**config.mk**
```make
export PLATFORM = ihp-sg13g2
export DESIGN_NAME = alu_sequencer
export DESIGN_NICKNAME = d
export VERILOG_FILES = /design/src/rtl/alu_seq_pkg.sv /design/src/rtl/alu_sequencer_alu.sv /design/src/rtl/alu_sequencer.sv
export SDC_FILE = /design/constraint.sdc
export NUM_CORES = 1
export LEC_CHECK = 0
export ABC_AREA = 1
export BUFFER_PORTS_ARGS = -buffer_cell sg13g2_buf_2
export CORE_MARGIN = 20
export CORE_UTILIZATION = 36
export CTS_CLUSTER_DIAMETER = 40
export DETAILED_ROUTE_END_ITERATION = 8
export GPL_TIMING_DRIVEN = 0
export SLEW_MARGIN = 20
export SYNTH_ARGS = -nofsm -noshare
export SYNTH_HDL_FRONTEND = slang
export SYNTH_HIERARCHICAL = 1
export SYNTH_SLANG_ARGS = --single-unit
```
**constraint.sdc**
```tcl
create_clock -name clk -period 4.78 [get_ports clk]
set_clock_uncertainty 0.2 [all_clocks]
set_input_delay 1.195 -clock clk [delete_from_list [all_inputs] [get_ports clk]]
set_output_delay 1.195 -clock clk [all_outputs]
set_load 0.01 [all_outputs]
```
**src/rtl/alu_seq_pkg.sv**
```systemverilog
// Shared encodings for the ALU sequencer: ALU ops, B-shift codes, FSM states and status flag bits.
package alu_seq_pkg;

    typedef enum logic [1:0] {
        OpAdd  = 2'b00,
        OpSub  = 2'b01,
        OpAnd  = 2'b10,
        OpNotB = 2'b11
    } alu_op_e;

    typedef enum logic [1:0] {
        ShNone       = 2'b00,
        ShLeft       = 2'b01,
        ShRightLogic = 2'b10,
        ShRightArith = 2'b11
    } shift_e;

    typedef enum logic [2:0] {
        StIdle,
        StLoadA,
        StLoadB,
        StExec,
        StResp
    } state_e;

    localparam int unsigned Z_BIT = 0;
    localparam int unsigned N_BIT = 1;
    localparam int unsigned V_BIT = 2;

endpackage

```
**src/rtl/alu_sequencer_alu.sv**
```systemverilog
// Combinational ALU core: add, sub, and, not-B, plus a zero flag.
module alu_sequencer_alu
    import alu_seq_pkg::*;
#(
    parameter int unsigned DATA_W = 16
) (
    input  logic [DATA_W-1:0] Ain,
    input  logic [DATA_W-1:0] Bin,
    input  logic [1:0]        ALUop,
    output logic [DATA_W-1:0] out,
    output logic              Z
);

    always_comb begin
        out = '0;
        unique case (ALUop)
            OpAdd:   out = Ain + Bin;
            OpSub:   out = Ain + ~Bin + DATA_W'(1);
            OpAnd:   out = Ain & Bin;
            OpNotB:  out = ~Bin;
            default: out = '0;
        endcase
    end

    assign Z = (out == '0);

endmodule

```
**src/rtl/alu_sequencer.sv**
```systemverilog
// Five-state sequencer around the ALU core: accept, load A, load B, execute, respond.
// Optional build macro ALU_SEQ_SHIFT_EN enables the B-operand shifter in LOAD_B.
module alu_sequencer
    import alu_seq_pkg::*;
#(
    parameter int unsigned DATA_W = 16
) (
    input  logic              clk,
    input  logic              reset_n,
    input  logic              req_valid,
    output logic              req_ready,
    input  logic [1:0]        req_op,
    input  logic [DATA_W-1:0] req_a,
    input  logic [DATA_W-1:0] req_b,
    input  logic [1:0]        req_shift,
    input  logic              req_wr_status,
    output logic              resp_valid,
    input  logic              resp_ready,
    output logic [DATA_W-1:0] resp_data,
    output logic [2:0]        status,
    output logic              busy
);

    state_e            r_state;
    state_e            w_state_next;
    alu_op_e           r_op;
    logic              r_wr_status;
    logic [DATA_W-1:0] r_b_lat;
    logic [DATA_W-1:0] r_a;
    logic [DATA_W-1:0] r_b;
    logic [DATA_W-1:0] r_c;
    logic [2:0]        r_status;
    logic [DATA_W-1:0] w_b_shifted;
    logic [DATA_W-1:0] w_alu_out;
    logic              w_alu_z;
    logic              w_v;
    logic [2:0]        w_flags;

    always_comb begin
        w_state_next = r_state;
        unique case (r_state)
            StIdle:  if (req_valid) w_state_next = StLoadA;
            StLoadA: w_state_next = StLoadB;
            StLoadB: w_state_next = StExec;
            StExec:  w_state_next = StResp;
            StResp:  if (resp_ready) w_state_next = StIdle;
            default: w_state_next = StIdle;
        endcase
    end

    always_ff @(posedge clk or negedge reset_n) begin
        if (!reset_n) begin
            r_state     <= StIdle;
            r_op        <= OpAdd;
            r_wr_status <= 1'b0;
            r_b_lat     <= '0;
            r_a         <= '0;
            r_b         <= '0;
            r_c         <= '0;
            r_status    <= '0;
        end else begin
            r_state <= w_state_next;
            unique case (r_state)
                StIdle: begin
                    if (req_valid) begin
                        r_op        <= alu_op_e'(req_op);
                        r_b_lat     <= req_b;
                        r_wr_status <= req_wr_status;
                    end
                end
                StLoadA: r_a <= req_a;
                StLoadB: r_b <= w_b_shifted;
                StExec: begin
                    r_c <= w_alu_out;
                    if (r_wr_status) r_status <= w_flags;
                end
                default: ;
            endcase
        end
    end

`ifdef ALU_SEQ_SHIFT_EN
    shift_e r_shift;

    always_ff @(posedge clk or negedge reset_n) begin
        if (!reset_n) begin
            r_shift <= ShNone;
        end else if (r_state == StIdle && req_valid) begin
            r_shift <= shift_e'(req_shift);
        end
    end

    always_comb begin
        w_b_shifted = r_b_lat;
        unique case (r_shift)
            ShNone:       w_b_shifted = r_b_lat;
            ShLeft:       w_b_shifted = {r_b_lat[DATA_W-2:0], 1'b0};
            ShRightLogic: w_b_shifted = {1'b0, r_b_lat[DATA_W-1:1]};
            ShRightArith: w_b_shifted = {r_b_lat[DATA_W-1], r_b_lat[DATA_W-1:1]};
            default:      w_b_shifted = r_b_lat;
        endcase
    end
`else
    logic w_unused_shift;
    assign w_unused_shift = ^req_shift;
    assign w_b_shifted    = r_b_lat;
`endif

    alu_sequencer_alu #(
        .DATA_W (DATA_W)
    ) u_alu (
        .Ain   (r_a),
        .Bin   (r_b),
        .ALUop (r_op),
        .out   (w_alu_out),
        .Z     (w_alu_z)
    );

    // Signed overflow from operand/result sign bits; logical ops never overflow.
    always_comb begin
        w_v = 1'b0;
        unique case (r_op)
            OpAdd: w_v = (r_a[DATA_W-1] == r_b[DATA_W-1]) &&
                         (w_alu_out[DATA_W-1] != r_a[DATA_W-1]);
            OpSub: w_v = (r_a[DATA_W-1] != r_b[DATA_W-1]) &&
                         (w_alu_out[DATA_W-1] != r_a[DATA_W-1]);
            default: w_v = 1'b0;
        endcase
    end

    always_comb begin
        w_flags        = '0;
        w_flags[Z_BIT] = w_alu_z;
        w_flags[N_BIT] = w_alu_out[DATA_W-1];
        w_flags[V_BIT] = w_v;
    end

    assign req_ready  = (r_state == StIdle);
    assign resp_valid = (r_state == StResp);
    assign busy       = (r_state != StIdle);
    assign resp_data  = r_c;
    assign status     = r_status;

endmodule

```
# Yosys cells after proc, flatten, opt, wreduce, memory -nomap -nowiden
# Index checks and enable logic that the tools add are counted.
# W data, S select, Z words.
# totals
output_inout_bits	22
input_bits	41
register_bits	73
wordCells	39
# classes
n_reduce_logical	9
addsub	3
bitwise_logic	2
n_eq_ne	12
mux	5
# op_table
operator	n
$pmux W16 S4	1
$add A16 B16 Y16	2
$add A16 B1 Y16 const B	1
$and A16 B16 Y16	1
$logic_not A16 Y1	1
$not A16 Y16	1
$pmux W3 S5	1
$eq A3 B2 Y1 const B	2
$mux W3	2
$reduce_and A2 Y1	3
$eq A2 B2 Y1 const B	2
$eq A3 B1 Y1 const B	1
$eq A3 B3 Y1 const B	1
$logic_not A3 Y1	1
$reduce_bool A3 Y1	1
$eq A2 B1 Y1 const B	1
$logic_and A1 B1 Y1	2
$logic_not A2 Y1	1
$ne A1 B1 Y1	2
$ne A2 B1 Y1 const B	1
$ne A2 B2 Y1 const B	1
$pmux W1 S2	1
$eq A1 B1 Y1	1

# Depth between registers and ports, before layout
# Gate-level depths: netlist (run 1).
# logic_depth
word_depth	7
mapped_depth	32
ltp_nobuf	32

# Cells and area by module
# The synthesis (run 1) kept the hierarchy.
# modules_own_cells
mod	seq_area_each_um2	cells_each	area_each_um2	n_inst
alu_sequencer	3576.2	227	5298.0	1
alu_sequencer_alu	0.0	319	2634.1	1

# Worst setup path before layout (run 1)
# No wires, ideal clock.
# synth_timing
kind	reg2reg
from	register r_b[0]
to	register r_status[2], in the netlist status[2]
setup_time_ns	0.117
t_arrival_ns	1.898
t_required_ns	4.463
stages_incl_launch_ff	33
path_buffers	0
period_less_slack_ns	2.215
path_slack_ns	2.565
path_cell_list	dfrbpq_1 > nand2_2 > o21ai_1 > nand2_2 > nand2_2 > nand2_2 > nand2_2 > nand2_2 > nand2_2 > nand2_2 > nand2_2 > nand2_2 > nand2_2 > nand2_2 > nand2_2 > nand2_2 > nand2_2 > nand2_2 > nand2_2 > nand3_1 > nand2_1 > nand2_2 > nand2_1 > nand2_2 > nand2_1 > nand2_1 > nand3_1 > nand2_1 > inv_1 > nand2_1 > nand3_1 > nand3_1 > nand2_1
# synth_via
elab_chain_len	7
elab_cells_between_ends	9
classes_between	add/sub (3); eq/ne (1); mux (2); bitwise (1); reduce/logical (2)
# synth_rtl
element	line	rtl
from (decl)	alu_sequencer.sv:30	logic [DATA_W-1:0] r_b;
from (signal assigned)	alu_sequencer.sv:72	StLoadB: r_b <= w_b_shifted;
$not A16 Y16	alu_sequencer_alu.sv:18	OpSub: out = Ain + ~Bin + DATA_W'(1);
$add A16 B16 Y16	alu_sequencer_alu.sv:18	
$add A16 B1 Y16	alu_sequencer_alu.sv:18	
$pmux W16 S4 *	alu_sequencer_alu.sv:16	unique case (ALUop)
net w_alu_out[15]	alu_sequencer.sv:34	logic [DATA_W-1:0] w_alu_out;
$ne A1 B1 Y1 *	alu_sequencer.sv:124, alu_sequencer.sv:126	
$logic_and A1 B1 Y1 (on tied branches)	alu_sequencer.sv:125, alu_sequencer.sv:123	
$pmux W1 S2 *	alu_sequencer.sv:122	unique case (r_op)
to (signal assigned)	alu_sequencer.sv:75	if (r_wr_status) r_status <= w_flags;
to (decl)	alu_sequencer.sv:32	logic [2:0] r_status;
# Mark *: on every way through the listed nets, which the timed path passes. The rest lies on a longest branch.
# A chain may end at the register's enable or synchronous reset.

# Worst setup path after layout (run 1)
# layout_timing
from	register r_op[1]
to	register r_status[0], in the netlist status[0]
# layout_via
elab_chain_len	3
elab_cells_between_ends	6
classes_between	eq/ne (3); mux (1); reduce/logical (2)
# layout_rtl
element	line	rtl
from (decl)	alu_sequencer.sv:26	alu_op_e r_op;
from (signal assigned)	alu_sequencer.sv:54	r_op <= OpAdd;
from (signal assigned)	alu_sequencer.sv:66	r_op <= alu_op_e'(req_op);
$eq A2 B2 Y1, or another cell as far along	alu_sequencer_alu.sv:16	
$pmux W16 S4 *	alu_sequencer_alu.sv:16	
net w_alu_out[2]	alu_sequencer.sv:34	
$logic_not A16 Y1 *	alu_sequencer_alu.sv:25	assign Z = (out == '0);
net w_alu_z	alu_sequencer.sv:35	logic w_alu_z;
# Marks and branches as above.

==> metrics.md, run 1 <==
| Metric | Value |
|---|---|
| Status | finished with violations |
| Violated checks | max-fanout violations |
| Vias per cell | approximately 6.0 |
| Synth top area share | a little under half |
| Grt Metal2 use | between 10% and 20% |
| Sw Pwr | 1145 uW |
| Max-fanout violation count | 1 |
| WP data arrival | 2680 ps |
| Routed Antenna Nets | 0 |
| Post-CTS setup buffers | 0 |
| Cell Area, Placed | between 0.008 and 0.009 sq mm |
| CP max stage cell | buf_1 |
| Synthesized netlist cell count | ~550 |
| Worst skew pair latency | around 300 ps |
| Clk buf depth | 2 |
| GRT Max-Usage Layer | Metal2 |
| Core area | 0.02124 sq mm |
| Die Span Y | 188.4 um |
| H-tree depth | 4 |
| CTS Hold Bufs | 0 |
| I/O pin count | 63 |
| WS Path Type | reg -> reg |
| CP Launch Type | flop |
| Combinational fraction of design power | approximately two fifths |
| Remaining DRCs | 0 |
| Net Count, Synth | approximately 600 |
| Design area | ~0.0095 sq mm |
| Die ar. | between 0.03 and 0.04 sq mm |
| Gpl congestion | 0.5083 |
| Setup TNS | 0 ps |
| Final Critical Period | ~2700 ps |
| Synth top cells by count | nand2_1, inv_1, dfrbpq_1 |
| Initial Utilization | a little under two fifths |
| Final setup fails | 0 |
| Root Buffer | buf_8 |
| Via Count | 3920 |
| Static Leakage | 0.7923 uW |
| Hold WC Path Type | reg -> reg |
| Internal | 2315 uW |
| Area Overhead vs Synth | 19.35% |
| DRT Pass-1 Iters | 4 |
| Pwr per Cell Area | about 370 mW/mm^2 |
| Nets | about 690 |
| Critical Path, Cell by Cell | buf_1 -> nand2_1 -> inv_1 -> buf_1 -> buf_1 -> a22oi_1 -> nand3_1 -> nor4_1 -> nand2b_1 -> nor2_1 -> nor2b_2 -> nand2_2 -> nor2_2 -> nand2_2 -> nor2_2 -> nand2_2 -> nor2_2 -> nor2b_2 -> nor2b_2 -> inv_1 -> o21ai_1 |
| Seq pwr share | 39.6% |
| FMAX | about 0.37 GHz |
| Wire length per cell | 24.52 um |
| Fill cells | around 1300 |
| Actual slew at the worst max-slew pin | 300.5 ps |
| Tap cells | 0 |
| Vias in the first global route | 3886 |
| Seq/Total Area, Yosys | 45.08% |
| FF+latch count, synth | 73 |
| Fraction of layout instances using a drive strength above 1 | 20.67% |
| Max cap viols | 0 |
| Overall routing resource usage | 6.184% |
| PortBufs | 60 |
| Floorplan row count | 38 |
| CTS tree | built |
| Post-Route WL | between 15000 and 20000 um |
| Yosys top cell by area | dfrbpq_1 |
| Max_slew headroom | about nine tenths |
| Clock transition at path regs | about 30 ps |
| Syn. warnings | 4 |
| Pwr Total | around 3500 uW |
| Max-slew violations | 0 |
| RSZ-0062 raised after global routing | no |
| Cell Area, Synth | between 0.007 and 0.008 sq mm |
| Synth unique cells | 27 |
| Final design utilization | between 40% and 50% |
| Grt total ovfl | 0 |
| Worst VDD drop | 7868 uV |
| # resized after CTS | 0 |
| Hold Fails Final Rpt | 0 |
| Initial DRC Count | around 150 |
| Type of destination of the critical path | flop |
| Largest net degree at the start of global routing | 17 |
| Die width | about 190 um |
| Top cells by area, synth | dfrbpq_1, mux2_1, nand2_1, inv_1, nand3_1 |
| Kind of cell adding the most delay to the critical path | simple AND/OR/NAND/NOR gates |
| CP required | around 4700 ps |
| Most frequent cell after synthesis | nand2_1 |
| Clk pwr share | between 20% and 30% |
| CTS Buf Count | 17 |
| Buffer and inverter count on the worst path | 5 |
| Final worst-path cycle share | between 50% and 60% |
| GR Util Metal3 | a little under a tenth |
| Sw Ratio | between 30 and 40% |
| Synth Flop Type | dfrbpq_1 |
| Sinks on Clock Net | 73 |
| R2r setup slk | between 2000 and 2500 ps |
| # diodes | 0 |
| CP max FO | 8 |
| Initial antenna violation count | 0 |
| Post-DP HPWL | between 10000 and 15000 um |
| Mapped Avg Cell Area | around 15 sq um |
| Crit-path max cell delay | ~210 ps |
| First-pass GRT wire length | ~25000 um |
| GR Layer Usage Metal4 | 0.1754% |
[power groups by stage]
stage / Combinational (uW) / Clock (uW) / Sequential [uW]
floorplan: 1020 / 0 / 1350
global placement: 1280 / 0 / 1380
detailed placement: 1370 / 0 / 1380
CTS: 1380 / 722 / 1380
global route: 1530 / 741 / 1400
finish: 1380 / 711 / 1370
[final timing paths]
kind / end / startpoint / cells after the start
max in group asynchronous: status[0] / reset_n / 4
hold reg to reg: r_b_lat[11] / r_b_lat[11] / 2
setup reg to reg: status[0] / r_op[1] / 21
hold / removal: r_b_lat[11] / r_b_lat[11] / 2
setup / recovery: status[0] / r_op[1] / 21
min in group asynchronous: resp_data[14] / reset_n / 2
[stage by stage]
stage                     setup slack [ps]  std cells  hold slack (ps)
after global placement                2242        606            80.55
after floorplan                       2565        546            66.94
after CTS                             2048        658            89.79
final                                 2053        658            87.09
after detailed placement              2077        634            81.31
after global routing                  1794        658            97.88
[cells in the final DEF, fill, tap and decap left out, types with 3 or more instances in the layout]
cell type and instances:
nand2_1 94, a22oi_1 12, buf_1 30, nor2b_2 5
nor2_2 7, dfrbpq_1 73, buf_8 3, buf_2 62
nand2b_1 5, buf_16 16, mux2_1 45, buf_4 7
xor2_1 3, nor2_1 40, a21oi_1 25, inv_1 94
nand2_2 33, o21ai_1 40, nor2b_1 5, nand3_1 47
[worst min-delay path: cells and delay by family, from the launching register on]
kind	cells	cell delay, ps
simple gates	1	40
compound gates	1	40
flops	1	180
[cell families after synthesis]
kind of cell,count (synthesis),synth area share [%]
XOR/XNOR,5,0.9150
buffers and inverters,102,8.441
flip-flops,73,45.08
multiplexers,45,10.29
AND/OR/NAND/NOR,243,26.01
AO/OA/AOI/OAI,78,9.258
[layer usage]
layer	wire, um	share of wire [%]
Metal2	8658	54
Metal3	6830	42
Metal4	642	4.0
Metal5	0	0
[final cells by class]
class                   count  area (sq um)  area share (%)
multi-input cells         371          3687           38.94
inverters                  89         488.1           5.155
clock buffers              17         749.3           7.915
repair buffers             88         747.5           7.896
plain buffers              13         181.4           1.916
clock inverters             7         38.10          0.4025
flip-flops and latches     73          3576           37.77
[state kept, by name (all words and copies together), names as in the netlist]
| signal | count |
|---|---|
| status | 3 |
| r_state | 3 |
| r_a | 16 |
| r_b | 16 |
| r_op | 2 |
| r_wr_status | 1 |
| r_b_lat | 16 |
| resp_data | 16 |
(Power assumes the default switching activity.)
==> run 2, diff against run 1 <==
==> constraint.sdc (replaced) <==
create_clock -name clk -period 2.4 [get_ports clk]
set_clock_uncertainty 0.2 [all_clocks]
set_input_delay 0.6 -clock clk [delete_from_list [all_inputs] [get_ports clk]]
set_output_delay 0.6 -clock clk [all_outputs]
set_load 0.01 [all_outputs]
==> metrics.md, run 2 (same netlist as run 1, synthesis figures left out) <==
| Metric | Value |
|---|---|
| Fill cells | 1278 (was 1298) |
| Remaining DRCs | 0 (unchanged) |
| Wire length per cell | 24.25 um (was 24.52 um) |
| Die ar. | 0.03551 sq mm (unchanged) |
| Most used cells in the layout excluding fill and tap cells | inv_1, nand2_1, buf_2 (was inv_1, nand2_1, dfrbpq_1) |
| Final Critical Period | 2485 ps (was 2727 ps) |
| Clk pwr share | 19.5% (was 20.5%) |
| Sw Ratio | 33.50% (was 33.10%) |
| Post-Route WL | 16930 um (was 16130 um) |
| R2r setup slk | -90 ps (was 2050 ps) |
| Nets | 734 (was 694) |
| Worst skew pair latency | 300 ps (about the same) |
| Initial Utilization | 37.35% (unchanged) |
| FMAX | 0.4024 GHz (was 0.3667 GHz) |
| Type of destination of the critical path | flop (unchanged) |
| Grt total ovfl | 0 (unchanged) |
| Vias in the first global route | 4014 (was 3886) |
| Tap cells | 0 (unchanged) |
| Reg2reg start | r_a[1] (was r_op[1]) |
| Die Span Y | 188.4 um (unchanged) |
| PortBufs | 60 (unchanged) |
| CTS tree | built (unchanged) |
| Critical Path Source | r_a[1] (was r_op[1]) |
| CTS Hold Bufs | 0 (unchanged) |
| Initial DRC Count | 179 (was 146) |
| Terminus of the critical flop-to-flop path | status[0] (unchanged) |
| Fraction of layout instances using a drive strength above 1 | 23.93% (was 20.67%) |
| Combinational fraction of design power | 42.7% (was 39.9%) |
| Sinks on Clock Net | 73 (unchanged) |
| Violated checks | max-fanout violations, negative setup slack (was max-fanout violations) |
| Static Leakage | 0.7739 uW (was 0.7923 uW) |
| DP Cell Count | 634 (unchanged) |
| Final worst-path cycle share | 103.6% (was 57.06%) |
| Max_slew headroom | 88.24% (was 88.01%) |
| FF-to-FF path depth | 25 (was 21) |
| Max cap viols | 0 (unchanged) |
| Max-fanout violation count | 1 (unchanged) |
| Post-DP HPWL | 13160 um (unchanged) |
| Clk buf depth | 2 (unchanged) |
| Gpl congestion | 0.5083 (unchanged) |
| Max-slew violations | 0 (unchanged) |
| CP required | 2360 ps (was 4740 ps) |
| Initial antenna violation count | 0 (unchanged) |
| Pwr Total | 7249 uW (was 3461 uW) |
| DRT Pass-1 Iters | 4 (unchanged) |
| First-pass GRT wire length | 26270 um (was 25190 um) |
| Hold WC Path Type | reg -> reg (unchanged) |
| CP max FO | 4 (was 8) |
| Final std cells w/o fill | 698 (was 658) |
| Root Buffer | buf_8 (unchanged) |
| Clock transition at path regs | 30 ps (about the same) |
| Die width | 188.4 um (unchanged) |
| Vias per cell | 5.904 (was 5.957) |
| Floorplan row count | 38 (unchanged) |
| Seq pwr share | 37.8% (was 39.6%) |
| Overall routing resource usage | 6.444% (was 6.184%) |
| Largest net degree at the start of global routing | 17 (unchanged) |
| WP data arrival | 2440 ps (was 2680 ps) |
| Most common cell after layout, fill and taps aside | inv_1 |
| Final worst slack | -85.32 ps (was 2053 ps) |
| Core area | 0.02124 sq mm (unchanged) |
| Worst VDD drop | 13900 uV (was 7868 uV) |
| Status | finished with violations (unchanged) |
| Hold Fails Final Rpt | 0 (unchanged) |
| Sw Pwr | 2428 uW (was 1145 uW) |
| Final setup fails | 3 (was 0) |
| CTS Buf Count | 17 (unchanged) |
| Via Count | 4121 (was 3920) |
| H-tree depth | 4 (unchanged) |
| # diodes | 0 (unchanged) |
| Routed Antenna Nets | 0 (unchanged) |
| Actual slew at the worst max-slew pin | 294.9 ps (was 300.5 ps) |
| Area Overhead vs Synth | 24.34% (was 19.35%) |
| Internal | 4820 uW (was 2315 uW) |
| Crit path to | status[0] (unchanged) |
| Pwr per Cell Area | 734.9 mW/mm^2 (was 365.6 mW/mm^2) |
| CP Launch Type | flop (unchanged) |
| RSZ-0062 raised after global routing | yes (was no) |
| I/O pin count | 63 (unchanged) |
| WS Path Type | reg -> reg (unchanged) |
[run 2: timing repair]
action	CTS	global route
setup buffers	32	12
pin swaps	11	12
resized for setup	24	10
setup endpoints to repair	5	6
[run 2: metrics by stage]
stage	util [%]	hold WS [ps]	cell area (sq um)	setup slack, ps	TNS [ps]
after floorplan	-	66.94	7933	185.4	0
after CTS	46.03	89.79	9774	-21.54	-21.54
final	46.45	87.56	9863	-85.32	-153.7
after global routing	46.45	97.87	9863	-309.8	-1290
after global placement	39.92	80.55	8477	-125.4	-242.5
after detailed placement	40.87	81.31	8680	-303.0	-627.3
[run 2: final cells by class]
class / count / area (sq um) / share of cell area, %
multi-input combinational: 371 / 3739 / 37.91
inverter: 89 / 500.8 / 5.077
clock buffer: 17 / 749.3 / 7.597
timing repair buffer: 128 / 1063 / 10.78
sequential: 73 / 3589 / 36.39
buffer: 13 / 183.3 / 1.858
clock inverter: 7 / 38.10 / 0.3863
[run 2: routing by layer]
layer	track usage (%)	wire length [um]
Metal2	16.93	8868
Metal3	9.384	7003
Metal4	0.3759	1056
Metal5	0	0
[run 2: how the worst min path moves through the flow]
stage,startpoint,to,slack (ps),cells after the start
global placement,r_b_lat[7],r_b_lat[7],80,2
global route,r_b_lat[10],r_b_lat[10],100,2
floorplan,r_b_lat[10],r_b_lat[10],70,2
CTS,r_b_lat[11],r_b_lat[11],90,2
detailed placement,r_b_lat[11],r_b_lat[11],80,2
finish,r_b_lat[11],r_b_lat[11],90,2
[run 2: power by group through the flow]
stage               clock (uW)  combinational, uW  sequential (uW)
floorplan                    0               2020             2680
global placement             0               2540             2750
detailed placement           0               2730             2750
CTS                       1440               2970             2740
global route              1480               3440             2800
finish                    1420               3100             2740
[run 2: worst max-delay path, cell delays in order, from the launching register on]
cell	delay (ps)
dfrbpq_2	200
xnor2_1	140
nand2_2	100
nand2_2	50
nand2_2	60
nand2_2	40
nand2_2	70
nand3_1	60
nand3_1	120
nand3_1	100
nand3_1	110
nand2_2	60
nand2_2	50
nand2_2	50
nand3_1	130
nand2_2	60
nand2_2	70
nand3_1	60
nand2_1	70
nor2_2	80
nand2_2	60
nor2_2	60
nor2b_2	130
nor2b_2	120
inv_2	30
o21ai_1	80
==> run 3, diff against run 2 <==
--- a/config.mk
+++ b/config.mk
@@ -11,7 +11,8 @@
 export CORE_UTILIZATION = 36
 export CTS_CLUSTER_DIAMETER = 40
 export DETAILED_ROUTE_END_ITERATION = 8
-export GPL_TIMING_DRIVEN = 0
+export GPL_TIMING_DRIVEN = 1
+export SKIP_LAST_GASP = 1
 export SLEW_MARGIN = 20
 export SYNTH_ARGS = -nofsm -noshare
 export SYNTH_HDL_FRONTEND = slang
==> metrics.md, run 3 (same netlist as run 1, synthesis figures left out) <==
| Metric | Value |
|---|---|
| Status | finished with violations (unchanged) |
| Violated checks | max-fanout violations, negative setup slack (unchanged) |
| Root Buffer | buf_8 (unchanged) |
| Remaining DRCs | 0 (unchanged) |
| Die Span Y | 188.4 um (unchanged) |
| FMAX | 0.4054 GHz (was 0.4024 GHz) |
| Nets | 732 (was 734) |
| CP dominant cell by count | nand2_2 (unchanged) |
| WS Path Type | reg -> reg (unchanged) |
| Fraction of layout instances using a drive strength above 1 | 20.69% (was 23.93%) |
| CTS tree | built (unchanged) |
| First-pass GRT wire length | 23390 um (was 26270 um) |
| Sinks on Clock Net | 73 (unchanged) |
| WP data arrival | 2430 ps (was 2440 ps) |
| Max_slew headroom | 83.47% (was 88.24%) |
| Pwr per Cell Area | 724.2 mW/mm^2 (was 734.9 mW/mm^2) |
| Initial antenna violation count | 0 (unchanged) |
| CTS Hold Bufs | 0 (unchanged) |
| Post-DP HPWL | 11950 um (was 13160 um) |
| Most common cell after layout, fill and taps aside | inv_1 (unchanged) |
| Static Leakage | 0.7781 uW (was 0.7739 uW) |
| Floorplan row count | 38 (unchanged) |
| DRT Pass-1 Iters | 4 (unchanged) |
| Via Count | 3956 (was 4121) |
| Clk buf depth | 2 (unchanged) |
| Hold WC Path Type | reg -> reg (unchanged) |
| Clock transition at path regs | 30 ps (about the same) |
| RSZ-0062 raised after global routing | yes (unchanged) |
| Metal3 wire len | 6623 um (was 7003 um) |
| Internal | 4717 uW (was 4820 uW) |
| Clk pwr share | 20.0% (was 19.5%) |
| Die ar. | 0.03551 sq mm (unchanged) |
| Pwr Total | 7036 uW (was 7249 uW) |
| CP max FO | 4 (unchanged) |
| Hold Fails Final Rpt | 0 (unchanged) |
| Wire length per cell | 21.91 um (was 24.25 um) |
| Routed wire length on Metal4 | 707 um (was 1056 um) |
| Worst skew pair latency | 300 ps (about the same) |
| CP max stage cell | dfrbpq_2 (unchanged) |
| Gpl congestion | 0.5075 (was 0.5083) |
| Crit-path max cell delay | 200 ps (about the same) |
| Sw Pwr | 2319 uW (was 2428 uW) |
| Combinational fraction of design power | 41.2% (was 42.7%) |
| Initial DRC Count | 227 (was 179) |
| Most used cells in the layout excluding fill and tap cells | inv_1, nand2_1, buf_1 (was inv_1, nand2_1, buf_2) |
| H-tree depth | 4 (unchanged) |
| Largest net degree at the start of global routing | 17 (unchanged) |
| DRT Metal2 WL | 7885 um (was 8868 um) |
| Final Critical Period | 2467 ps (was 2485 ps) |
| I/O pin count | 63 (unchanged) |
| Area Overhead vs Synth | 22.48% (was 24.34%) |
| Post-Route WL | 15250 um (was 16930 um) |
| PortBufs | 60 (unchanged) |
| Final setup fails | 4 (was 3) |
| CP Launch Type | flop (unchanged) |
| # diodes | 0 (unchanged) |
| CTS Buf Count | 17 (unchanged) |
| Seq pwr share | 38.8% (was 37.8%) |
| Core area | 0.02124 sq mm (unchanged) |
| Max-fanout violation count | 1 (unchanged) |
| Max-slew violations | 0 (unchanged) |
| Actual slew at the worst max-slew pin | 414.5 ps (was 294.9 ps) |
| Vias in the first global route | 3851 (was 4014) |
| Initial Utilization | 37.35% (unchanged) |
| Sw Ratio | 32.96% (was 33.50%) |
| Final design utilization | 45.75% (was 46.45%) |
| Grt total ovfl | 0 (unchanged) |
| Overall routing resource usage | 5.722% (was 6.444%) |
| Tap cells | 0 (unchanged) |
| Highest routed layer | Metal5 (was Metal4) |
| CP required | 2360 ps (about the same) |
| Final worst slack | -66.59 ps (was -85.32 ps) |
| Vias per cell | 5.684 (was 5.904) |
| Max cap viols | 0 (unchanged) |
| Worst VDD drop | 7219 uV (was 13900 uV) |
| Routed Antenna Nets | 0 (unchanged) |
| Final worst-path cycle share | 102.8% (was 103.6%) |
| Die width | 188.4 um (unchanged) |
| Type of destination of the critical path | flop (unchanged) |
-- run 3: cell types whose count changed in the layout (fill, tap and decap cells not counted) --
cell,delta
nor4_1,+1
nand2_1,-2
buf_4,-9
dfrbpq_2,-3
dfrbpq_1,+3
nor4_2,-1
inv_4,-2
nand2_2,+2
buf_2,-8
buf_8,-2
inv_1,+2
buf_1,+17
-- run 3: final timing paths --
path	endpoint	startpoint	depth (start not counted)	slack, ps
worst min-delay path	r_b_lat[4]	r_b_lat[4]	2	90
worst max-delay path	status[0]	r_a[0]	30	-70
max in group asynchronous	r_a[7]	reset_n	3	1140
worst max register to register	status[0]	r_a[0]	30	-70
min in group asynchronous	resp_data[6]	reset_n	1	330
worst min register to register	r_b_lat[4]	r_b_lat[4]	2	90
-- run 3: area by class of cell --
| type | instances | area [sq um] |
|---|---|---|
| clock buffers | 17 | 749.3 |
| clock inverters | 7 | 38.10 |
| fillers | 1295 | 11520 |
| inverters | 89 | 489.9 |
| multi-input cells | 371 | 3736 |
| flip-flops and latches | 73 | 3583 |
| repair buffers | 139 | 1119 |
-- run 3: stage by stage --
step | hold slack (ps) | setup WS, ps | instances | TNS [ps] | cell area (sq um)
after floorplan | 66.94 | 185.4 | 546 | 0 | 7933
after global placement | 80.24 | 16.63 | 641 | 0 | 8644
after detailed placement | 83.18 | -59.17 | 641 | -115.4 | 8644
after CTS | 91.08 | 2.206 | 671 | 0 | 9491
after global routing | 101.5 | -297.7 | 696 | -1159 | 9716
final | 88.76 | -66.59 | 696 | -128.7 | 9716
-- run 3: power groups by stage --
stage	clock [uW]	sequential [uW]	combinational (uW)
detailed placement	0	2750	2640
CTS	1440	2750	2680
finish	1410	2730	2900
floorplan	0	2680	2020
global route	1490	2790	3220
global placement	0	2740	2560
-- run 3: worst max-delay path, delay by kind of cell, from the launching register on --
| kind | cells | cell delay [ps] |
|---|---|---|
| and+or+nand+nor | 26 | 1590 |
| AOI/OAI and AO/OA | 2 | 210 |
| DFF | 1 | 200 |
| buffers and inverters | 2 | 110 |
-- run 3: repair_timing --
item	CTS	global route
endpoints found under the setup margin	4	5
pin swaps	1	13
gates resized for setup	6	12
setup buffers	6	25
-- run 3: routing by layer --
| metal | vias up | GRT usage [%] |
|---|---|---|
| Metal1 | 2110 | - |
| Metal2 | 1707 | 14.10 |
| Metal3 | 135 | 9.134 |
| Metal4 | 4 | 0.2256 |
| Metal5 | - | 0 |
